## config.mk

```make
export PLATFORM = asap7
export DESIGN_NAME = sm83_alu_flags_ctl_flat
export DESIGN_NICKNAME = d
export VERILOG_FILES = /design/src/rtl/sm83_pkg.sv /design/src/rtl/sm83_alu_flags_ctl_if.sv /design/src/rtl/sm83_alu_flags_decode.sv /design/src/rtl/sm83_alu_flags_ctl.sv /design/src/flat_wrapper.sv
export SDC_FILE = /design/constraint.sdc
export NUM_CORES = 1
export LEC_CHECK = 0
export BUFFER_PORTS_ARGS = -buffer_cell BUFx2_ASAP7_75t_R
export CAP_MARGIN = 20
export CORE_UTILIZATION = 30
export CORNER = TC
export CTS_CLUSTER_SIZE = 16
export DETAILED_ROUTE_END_ITERATION = 10
export GPL_ROUTABILITY_DRIVEN = 0
export GPL_TIMING_DRIVEN = 1
export PLACE_DENSITY = 0.58
export REMOVE_ABC_BUFFERS = 1
export SLEW_MARGIN = 25
export SYNTH_ARGS = -nofsm -noshare
export SYNTH_HDL_FRONTEND = slang
export SYNTH_HIERARCHICAL = 1
export SYNTH_MINIMUM_KEEP_SIZE = 0
export SYNTH_SLANG_ARGS = --single-unit
```

## constraint.sdc

```tcl
# times in ps, capacitances in fF
create_clock -name clk -period 410 [get_ports clk]
set_input_delay 82 -clock clk [delete_from_list [all_inputs] [get_ports clk]]
set_output_delay 82 -clock clk [all_outputs]
set_load 2 [all_outputs]
```

## src/rtl/sm83_pkg.sv

```systemverilog
// Shared types for the SM83 flag-update sequencer: op codes, step selector,
// FSM state and the packed strobe bundle driven into the flag register unit.
package sm83_pkg;

   localparam int FLAGS_OP_W = 4;

   typedef enum logic [FLAGS_OP_W-1:0] {
      OP_NOP    = 4'd0,
      OP_ADD    = 4'd1,
      OP_SUB    = 4'd2,
      OP_AND    = 4'd3,
      OP_LOGIC  = 4'd4,
      OP_INC    = 4'd5,
      OP_DEC    = 4'd6,
      OP_ROT    = 4'd7,
      OP_POPAF  = 4'd8,
      OP_ADD16  = 4'd9,
      OP_ADDSP  = 4'd10,
      OP_ZERO16 = 4'd11,
      OP_DAA    = 4'd12
   } flags_op_t;

   typedef enum logic {
      STEP0 = 1'b0,
      STEP1 = 1'b1
   } step_t;

   typedef enum logic [1:0] {
      ST_IDLE = 2'd0,
      ST_S0   = 2'd1,
      ST_S1   = 2'd2
   } flags_state_t;

   // Field order is MSB first; flags_bus is bit 14, sec_carry_daa is bit 0.
   typedef struct packed {
      logic flags_bus;
      logic flags_alu;
      logic zero_we;
      logic zero_clr;
      logic zero_loop;
      logic half_carry_we;
      logic half_carry_set;
      logic daa_carry_we;
      logic neg_we;
      logic neg_set;
      logic neg_clr;
      logic carry_we;
      logic sec_carry_we;
      logic sec_carry_sh;
      logic sec_carry_daa;
   } flags_strobe_t;

   function automatic logic op_two_step(input flags_op_t op);
      return op inside {OP_ADD16, OP_ADDSP, OP_ZERO16, OP_DAA};
   endfunction

endpackage

```

## src/rtl/sm83_alu_flags_ctl_if.sv

```systemverilog
// Decoder-to-sequencer handshake: one flag-update op per valid/ready transfer.
interface sm83_alu_flags_ctl_if;
   import sm83_pkg::*;

   logic      op_valid;
   logic      op_ready;
   flags_op_t op;
   logic      cancel;
   logic      busy;
   logic      done;

   modport master (
      output op_valid, op, cancel,
      input  op_ready, busy, done
   );

   modport slave (
      input  op_valid, op, cancel,
      output op_ready, busy, done
   );

endinterface

```

## src/rtl/sm83_alu_flags_decode.sv

```systemverilog
// Combinational map from (step, op) to the flag-unit strobe bundle.
module sm83_alu_flags_decode
   import sm83_pkg::*;
(
   input  step_t         step,
   input  flags_op_t     op,
   output flags_strobe_t strobe
);

   always_comb begin
      strobe = '0;
      case (op)
         OP_ADD, OP_SUB, OP_LOGIC: begin
            if (step == STEP0) begin
               strobe.flags_alu     = 1'b1;
               strobe.zero_we       = 1'b1;
               strobe.half_carry_we = 1'b1;
               strobe.neg_we        = 1'b1;
               strobe.neg_set       = (op == OP_SUB);
               strobe.neg_clr       = (op != OP_SUB);
               strobe.carry_we      = 1'b1;
            end
         end
         OP_AND: begin
            if (step == STEP0) begin
               strobe.flags_alu      = 1'b1;
               strobe.zero_we        = 1'b1;
               strobe.half_carry_we  = 1'b1;
               strobe.half_carry_set = 1'b1;
               strobe.neg_we         = 1'b1;
               strobe.neg_clr        = 1'b1;
               strobe.carry_we       = 1'b1;
            end
         end
         OP_INC, OP_DEC: begin
            if (step == STEP0) begin
               strobe.flags_alu     = 1'b1;
               strobe.zero_we       = 1'b1;
               strobe.half_carry_we = 1'b1;
               strobe.neg_we        = 1'b1;
               strobe.neg_set       = (op == OP_DEC);
               strobe.neg_clr       = (op == OP_INC);
            end
         end
         OP_ROT: begin
            if (step == STEP0) begin
               strobe.flags_alu     = 1'b1;
               strobe.zero_we       = 1'b1;
               strobe.half_carry_we = 1'b1;
               strobe.neg_we        = 1'b1;
               strobe.neg_clr       = 1'b1;
               strobe.sec_carry_we  = 1'b1;
               strobe.sec_carry_sh  = 1'b1;
            end
         end
         OP_POPAF: begin
            // Whole flag byte comes straight off the data bus.
            if (step == STEP0) begin
               strobe.flags_bus     = 1'b1;
               strobe.zero_we       = 1'b1;
               strobe.half_carry_we = 1'b1;
               strobe.neg_we        = 1'b1;
               strobe.carry_we      = 1'b1;
            end
         end
         OP_ADD16: begin
            strobe.flags_alu = 1'b1;
            strobe.carry_we  = 1'b1;
            if (step == STEP1) begin
               strobe.half_carry_we = 1'b1;
               strobe.neg_we        = 1'b1;
               strobe.neg_clr       = 1'b1;
            end
         end
         OP_ADDSP: begin
            strobe.flags_alu = 1'b1;
            if (step == STEP0) begin
               strobe.zero_we       = 1'b1;
               strobe.zero_clr      = 1'b1;
               strobe.half_carry_we = 1'b1;
               strobe.neg_we        = 1'b1;
               strobe.neg_clr       = 1'b1;
               strobe.carry_we      = 1'b1;
            end else begin
               strobe.sec_carry_we  = 1'b1;
            end
         end
         OP_ZERO16: begin
            strobe.flags_alu = 1'b1;
            strobe.zero_we   = 1'b1;
            strobe.zero_loop = (step == STEP1);
         end
         OP_DAA: begin
            strobe.flags_alu = 1'b1;
            if (step == STEP0) begin
               strobe.daa_carry_we  = 1'b1;
               strobe.sec_carry_we  = 1'b1;
               strobe.sec_carry_daa = 1'b1;
            end else begin
               strobe.zero_we       = 1'b1;
               strobe.half_carry_we = 1'b1;
               strobe.carry_we      = 1'b1;
            end
         end
         default: strobe = '0;
      endcase
   end

endmodule

```

## src/rtl/sm83_alu_flags_ctl.sv

```systemverilog
// Flag-update sequencer: accepts one op per handshake and plays its one or
// two strobe steps into the flag register unit from registered outputs.
module sm83_alu_flags_ctl
   import sm83_pkg::*;
#(
   parameter int OP_W = FLAGS_OP_W
) (
   input  logic                 clk,
   input  logic                 reset_n,
   sm83_alu_flags_ctl_if.slave  bus,
   output logic                 flags_bus,
   output logic                 flags_alu,
   output logic                 zero_we,
   output logic                 zero_clr,
   output logic                 zero_loop,
   output logic                 half_carry_we,
   output logic                 half_carry_set,
   output logic                 daa_carry_we,
   output logic                 neg_we,
   output logic                 neg_set,
   output logic                 neg_clr,
   output logic                 carry_we,
   output logic                 sec_carry_we,
   output logic                 sec_carry_sh,
   output logic                 sec_carry_daa
);

   flags_state_t  state_reg;
   logic [OP_W-1:0] op_reg;
   flags_strobe_t strobe_reg;
   logic          done_reg;
   logic          last_reg;

   logic          busy_now;
   logic          cancel_now;
   logic          accept;
   step_t         dec_step;
   flags_op_t     dec_op;
   flags_strobe_t dec_strobe;
   flags_strobe_t strobe_out;

   assign busy_now   = (state_reg != ST_IDLE);
   assign cancel_now = busy_now && bus.cancel;
   assign bus.op_ready = (state_reg == ST_IDLE) || (last_reg && !bus.cancel);
   assign bus.busy   = busy_now;
   assign bus.done   = done_reg && !cancel_now;
   assign accept     = bus.op_valid && bus.op_ready;

   // A new op always enters at step 0; otherwise the only use of the decoder
   // is advancing the latched op to its second step.
   assign dec_step = accept ? STEP0 : STEP1;
   assign dec_op   = accept ? bus.op : flags_op_t'(op_reg);

   sm83_alu_flags_decode u_decode (
      .step   (dec_step),
      .op     (dec_op),
      .strobe (dec_strobe)
   );

   always_ff @(posedge clk or negedge reset_n) begin
      if (!reset_n) begin
         state_reg  <= ST_IDLE;
         op_reg     <= '0;
         strobe_reg <= '0;
         done_reg   <= 1'b0;
         last_reg   <= 1'b0;
      end else if (cancel_now) begin
         state_reg  <= ST_IDLE;
         strobe_reg <= '0;
         done_reg   <= 1'b0;
         last_reg   <= 1'b0;
      end else if (accept) begin
         state_reg  <= ST_S0;
         op_reg     <= bus.op;
         strobe_reg <= dec_strobe;
         done_reg   <= !op_two_step(bus.op);
         last_reg   <= !op_two_step(bus.op);
      end else if (state_reg == ST_S0 && !last_reg) begin
         state_reg  <= ST_S1;
         strobe_reg <= dec_strobe;
         done_reg   <= 1'b1;
         last_reg   <= 1'b1;
      end else begin
         state_reg  <= ST_IDLE;
         strobe_reg <= '0;
         done_reg   <= 1'b0;
         last_reg   <= 1'b0;
      end
   end

   // Cancel has to kill the step already sitting in the output register.
   assign strobe_out = cancel_now ? '0 : strobe_reg;

   assign flags_bus      = strobe_out.flags_bus;
   assign flags_alu      = strobe_out.flags_alu;
   assign zero_we        = strobe_out.zero_we;
   assign zero_clr       = strobe_out.zero_clr;
   assign zero_loop      = strobe_out.zero_loop;
   assign half_carry_we  = strobe_out.half_carry_we;
   assign half_carry_set = strobe_out.half_carry_set;
   assign daa_carry_we   = strobe_out.daa_carry_we;
   assign neg_we         = strobe_out.neg_we;
   assign neg_set        = strobe_out.neg_set;
   assign neg_clr        = strobe_out.neg_clr;
   assign carry_we       = strobe_out.carry_we;
   assign sec_carry_we   = strobe_out.sec_carry_we;
   assign sec_carry_sh   = strobe_out.sec_carry_sh;
   assign sec_carry_daa  = strobe_out.sec_carry_daa;

endmodule

```

## src/flat_wrapper.sv

```systemverilog
// flat-port wrapper written by rule: the top's interface ports become plain ports
module sm83_alu_flags_ctl_flat import sm83_pkg::*;
#(
   parameter int OP_W = FLAGS_OP_W
)
  (clk, reset_n, flags_bus, flags_alu, zero_we, zero_clr, zero_loop, half_carry_we, half_carry_set, daa_carry_we, neg_we, neg_set, neg_clr, carry_we, sec_carry_we, sec_carry_sh, sec_carry_daa, bus_op_valid, bus_op, bus_cancel, bus_op_ready, bus_busy, bus_done);
  sm83_alu_flags_ctl_if bus_i ();
  input  logic clk;
  input  logic reset_n;
  output logic flags_bus;
  output logic flags_alu;
  output logic zero_we;
  output logic zero_clr;
  output logic zero_loop;
  output logic half_carry_we;
  output logic half_carry_set;
  output logic daa_carry_we;
  output logic neg_we;
  output logic neg_set;
  output logic neg_clr;
  output logic carry_we;
  output logic sec_carry_we;
  output logic sec_carry_sh;
  output logic sec_carry_daa;
  input wire logic [$bits(bus_i.op_valid)-1:0] bus_op_valid;
  input wire logic [$bits(bus_i.op)-1:0] bus_op;
  input wire logic [$bits(bus_i.cancel)-1:0] bus_cancel;
  output wire logic [$bits(bus_i.op_ready)-1:0] bus_op_ready;
  output wire logic [$bits(bus_i.busy)-1:0] bus_busy;
  output wire logic [$bits(bus_i.done)-1:0] bus_done;
  assign bus_i.op_valid = bus_op_valid;
  assign bus_i.op = bus_op;
  assign bus_i.cancel = bus_cancel;
  assign bus_op_ready = bus_i.op_ready;
  assign bus_busy = bus_i.busy;
  assign bus_done = bus_i.done;
  sm83_alu_flags_ctl #(.OP_W(OP_W)) u_core (.clk(clk), .reset_n(reset_n), .bus(bus_i), .flags_bus(flags_bus), .flags_alu(flags_alu), .zero_we(zero_we), .zero_clr(zero_clr), .zero_loop(zero_loop), .half_carry_we(half_carry_we), .half_carry_set(half_carry_set), .daa_carry_we(daa_carry_we), .neg_we(neg_we), .neg_set(neg_set), .neg_clr(neg_clr), .carry_we(carry_we), .sec_carry_we(sec_carry_we), .sec_carry_sh(sec_carry_sh), .sec_carry_daa(sec_carry_daa));
endmodule
```

==> flow_summary.toml, run 1 <==
[outcome]
status = "completed"

[synthesis]
synth_seq_cells = 22
yosys-top-cells-count = "DFFASRHQNx1, AND2x2, NOR2x1"
yosysTopAreaCell = "DFFASRHQNx1"
yosys-top-cells-area = "DFFASRHQNx1, AND2x2, NOR2x1"
yosysMostFrequentCell = "DFFASRHQNx1"
synth_warnings = 34
syn_avg_cell_area_um2 = 0.140
ys_async_sr_fraction_pct = 100
ys_types = 29
syn-instance-count = 137
yosysSeqAreaShare_pct = 43.6
synth_top_area_share_pct = 43.6
synth_area_um2 = 19.1
synth-main-ff-cell = "DFFASRHQNx1"

[flow_run]
drv_cap = 0

[sta]
setup_tns_ps = 0
worst_slew_pin_slew_ps = 95.3
skew_ps = 4.43
rsz0062_at_grt = "false"
fin_crit_ps = 362
post-route-period-util_pct = 88.2
hold_viol = 0
slew_violations = 0
setup_viol = 0
fmax_mhz = 2770
relSlewSlack_pct = 70.2

[route]
firstDrtPassIters = 3
vias = 1232
m2_length_um = 114
ant_nets = 0
routed_via_density = 5.15
wl_um = 285
drt-initial-drc-count = 26
route.detailed.drc = 0
route.m4.wl_um = 25
top_layer_used = "M5"
wl_m3_um = 132
routedWlPerCell_um = 1.19

[floorplanning]
io_pins = 26
die_area_um2 = 99.8
die_w_um = 9.99
die_h_um = 9.99
start_util_pct = 30.8
num_rows = 29
core-area_um2 = 62.2

[critical_path]
crit_required_ps = 454
crit_type = "reg2reg"
cp.arrival_ps = 405
startpoint_type = "register"
reg2reg_depth = 10
end_kind = "register"
cp_max_fo = 14

[clocking]
cts_hold_buf = 0
cts_buffer_depth = 2
numCtsBuffers = 3
cts_sinks = 22
htree_levels = 1
clock-root-buffer = "BUFx2"
cts_resized = 0
path_clk_slew_ps = 35
postCtsSetupBuffers = 0
clock_latency_ps = 46
cts_tree = "done"

[power_and_ir_drop]
total_power_w = 0.000157
ir_drop_uv = 1600
power_density_nw_per_um2 = 6770
p_leak_nw = 15.8

[finish]
areaGrowthSynthToFinish_pct = 20.8
largest_register_ffs = 15
layout.cells.non_filler = 239
register_area_um2 = 8.34
nFillCells = 327
multi_input_area_um2 = 9.19
drive_gt1_share_pct = 43.1
diodes = 0
final_nets = 191

[grt]
grtUsageTotal_pct = 3.81
grt_pass1_wl_um = 498
first_global_vias = 1178
grt_max_degree = 23
grt_overflow_total = 0

[place]
port_buffers = 25
dp_hpwl_um = 225
dpl.cell_count = 236

[min_path]
hp-class = "in2async"
path summary, 6_finish.rpt:
path | start | endpoint | slack (ps)
max in group asynchronous | reset_n | u_core/op_reg[0] | 342
min | reset_n | u_core/strobe_reg[12] | 42
max | u_core/done_reg | u_core/strobe_reg[3] | 48
min reg2reg | u_core/op_reg[3] | u_core/op_reg[3] | 66
min in group clk | bus_op_valid | u_core/state_reg[0] | 50
max reg2reg | u_core/done_reg | u_core/strobe_reg[3] | 48
cells in the final DEF (no fill, tap or decap), drive strengths merged, types with 2 or more instances in the layout:
cell,instances
BUF,32
DFFASRHQN,22
TIEHI,22
AND2,20
NOR2,20
OA21,10
INV,10
AO21,10
NAND2,8
AND3,6
OR3,5
AND4,5
OA211,4
OR2,2
AOI21,2
kinds of logic after synthesis:
logic type	Yosys count	share of synthesized area (%)
AO/OA/AOI/OAI	27	14.3
XOR/XNOR	1	0.838
buffers and inverters	19	8.23
flip-flops	22	43.6
other	1	0.228
AND/OR/NAND/NOR	67	32.8
per-layer routing:
layer / global-route usage [%] / vias up
M1: - / 514
M2: 7.80 / 652
M3: 7.49 / 49
M4: 1.56 / 17
M5: 1.84 / 0
M6: 0 / 0
M7: 0 / -
where the power goes:
| group | total, W | internal [W] | switching (W) |
|---|---|---|---|
| sequential | 0.0000558 | 0.0000522 | 0.00000355 |
| clock | 0.0000251 | 0.00000768 | 0.0000174 |
| combinational | 0.0000756 | 0.0000349 | 0.0000408 |
| total | 0.000157 | 0.0000948 | 0.0000617 |
through the flow:
stage	worst slack [ps]	hold WS [ps]	util (%)	area (um2)
final	48.4	42.1	37.2	23.1
after global routing	33.6	40.3	37.2	23.1
after CTS	47.6	42.0	37.2	23.1
after detailed placement	23.6	68.9	36.9	22.9
after global placement	29.0	68.1	36.9	22.9
after floorplan	41.3	60.8	-	19.0
critical path, stage by stage, from the launching register on:
cell	delay, ps
DFFASRHQNx1	73
OR2x2	33
AOI21x1	20
INVx2	29
NAND2x1	23
OA21x2	39
INVx1	28
OA211x2	45
AO21x1	21
AO21x2	24
AND2x2	19
final cells by class:
type / count / area share (%)
inverter: 10 / 2.40
sequential: 22 / 36.1
clock buffer: 3 / 0.946
timing repair buffer: 29 / 9.39
tap: 58 / 7.31
multi-input combinational: 95 / 39.7
tie: 22 / 4.16
(Power assumes the default switching activity.)
==> inputs of run 2 (changes only) <==
--- a/config.mk
+++ b/config.mk
@@ -5,6 +5,7 @@
 export SDC_FILE = /design/constraint.sdc
 export NUM_CORES = 1
 export LEC_CHECK = 0
+export ABC_AREA = 1
 export BUFFER_PORTS_ARGS = -buffer_cell BUFx2_ASAP7_75t_R
 export CAP_MARGIN = 20
 export CORE_UTILIZATION = 30
@@ -13,7 +14,8 @@
 export DETAILED_ROUTE_END_ITERATION = 10
 export GPL_ROUTABILITY_DRIVEN = 0
 export GPL_TIMING_DRIVEN = 1
-export PLACE_DENSITY = 0.58
+export MAX_ROUTING_LAYER = M5
+export PLACE_DENSITY = 0.57
 export REMOVE_ABC_BUFFERS = 1
 export SLEW_MARGIN = 25
 export SYNTH_ARGS = -nofsm -noshare
==> flow_summary.toml, run 2 <==
[route]
wl_m3_um = 144
wl_um = 318
vias = 1291
firstDrtPassIters = 2
routed_via_density = 4.64
drt-initial-drc-count = 38
route.detailed.drc = 0
routedWlPerCell_um = 1.14
m2_length_um = 140
route.m4.wl_um = 22
ant_nets = 0

[clocking]
cts_resized = 0
cts_buffer_depth = 2
cts_hold_buf = 0
postCtsSetupBuffers = 0
numCtsBuffers = 3
cts_sinks = 22
clock_latency_ps = 48
path_clk_slew_ps = 37
htree_levels = 1
cts_tree = "done"
clock-root-buffer = "BUFx2"

[outcome]
status = "completed"

[synthesis]
syn_avg_cell_area_um2 = 0.130
synth-main-ff-cell = "DFFASRHQNx1"
yosysSeqAreaShare_pct = 37.3
yosysMostFrequentCell = "NOR2x1"
ys_types = 30
yosysTopAreaCell = "DFFASRHQNx1"
synth_seq_cells = 22
syn-instance-count = 172
synth_area_um2 = 22.4
yosys-top-cells-count = "NOR2x1, INVx1, DFFASRHQNx1"
synth_top_area_share_pct = 37.3
synth_warnings = 34
ys_async_sr_fraction_pct = 100
yosys-top-cells-area = "DFFASRHQNx1, NOR2x1, NAND2x1"

[power_and_ir_drop]
power_density_nw_per_um2 = 7270
p_leak_nw = 17.0
ir_drop_uv = 1540
total_power_w = 0.000192

[finish]
final_util_pct = 36.7
final_cell_mix = "NOR2x1, BUFx2, INVx1, DFFASRHQNx1, TIEHIx1"
areaGrowthSynthToFinish_pct = 18.1
final_nets = 226
drive_gt1_share_pct = 30.6
diodes = 0
final_common_cell = "NOR2x1"
layout.cells.non_filler = 278
largest_register_ffs = 15

[sta]
slew_violations = 0
setup_tns_ps = 0
relSlewSlack_pct = 46.1
setup_viol = 0
post-route-period-util_pct = 87.0
worst_slew_pin_slew_ps = 172
rsz0062_at_grt = "false"
fin_crit_ps = 357
skew_ps = 4.64
hold_viol = 0
fmax_mhz = 2800

[grt]
grt_max_degree = 23
grt_overflow_total = 0
first_global_vias = 1280
grtUsageTotal_pct = 4.91
grt_pass1_wl_um = 550

[floorplanning]
die_w_um = 10.6
core-area_um2 = 71.9
die_h_um = 10.6
start_util_pct = 31.1
die_area_um2 = 113
io_pins = 26
num_rows = 31

[critical_path]
rrSetupSlack_ps = 53
startpoint_type = "register"
end_kind = "register"
cp_max_fo = 10
cp.arrival_ps = 384
crit_required_ps = 437
crit_type = "reg2reg"

[place]
dp_hpwl_um = 256
port_buffers = 25
dpl.cell_count = 275

[flow_run]
drv_cap = 0

[min_path]
hp-class = "in2async"
run 2: cell type report:
cell class	count	area (um2)
fill	386	45.5
sequential	22	8.34
multi-input combinational	107	11.3
clock buffer	3	0.219
timing repair buffer	27	2.00
tie	22	0.962
tap	62	1.81
inverter	35	1.76
run 2: cell families (layout without fill, tap and decap cells):
kind of cell	after synthesis	in the layout	synth area share, %
flops	22	22	37.3
compound gates	20	20	10.2
other cells	1	22	0.196
simple gates	86	86	39.6
xor+xnor	1	1	0.718
buf+inv	42	65	11.9
run 2: where the power goes:
group          leakage, nW  switching [W]  internal [W]
Sequential            3.39     0.00000469     0.0000550
Clock                0.205      0.0000185    0.00000768
Combinational         13.4      0.0000695     0.0000366
Total                 17.0      0.0000926     0.0000993
run 2: critical path: stages (launching register included):
cell and delay [ps]:
DFFASRHQNx1 74, AND2x2 29, OAI21x1 21, BUFx3 35
NAND2x1 15, OA21x2 36, INVx4 18, NAND2x2 14
INVx2 15, NAND2x2 12, OR2x2 29, NAND3x2 12
INVx1 11, NOR2x1 11
run 2: path summary, 6_finish.rpt:
kind / start / to / cells past startpoint
setup / recovery: u_core/state_reg[1] / u_core/strobe_reg[2] / 13
hold / removal: reset_n / u_core/op_reg[3] / 1
setup reg to reg: u_core/state_reg[1] / u_core/strobe_reg[2] / 13
hold reg to reg: u_core/op_reg[3] / u_core/op_reg[3] / 1
max in group asynchronous: reset_n / u_core/strobe_reg[6] / 1
min in group clk: bus_op_valid / u_core/state_reg[0] / 3
run 2: metal layers:
| metal | part of all wire [%] | vias to the layer above | global-route usage, % |
|---|---|---|---|
| M5 | 3.5 | 0 | 1.36 |
| M3 | 45 | 39 | 7.14 |
| M1 | - | 575 | - |
| M6 | 0 | 0 | - |
| M4 | 6.9 | 14 | 1.56 |
| M2 | 44 | 663 | 8.42 |
| M7 | 0 | - | - |
run 2: metrics by stage:
stage               hold WS, ps  instance area, um2  setup slack [ps]
finish                     40.6                26.4              53.2
global route               38.1                26.4              41.2
CTS                        40.7                26.4              53.2
detailed placement         60.6                26.2              29.6
global placement           59.5                26.2              31.3
floorplan                  58.2                22.4             -4.39
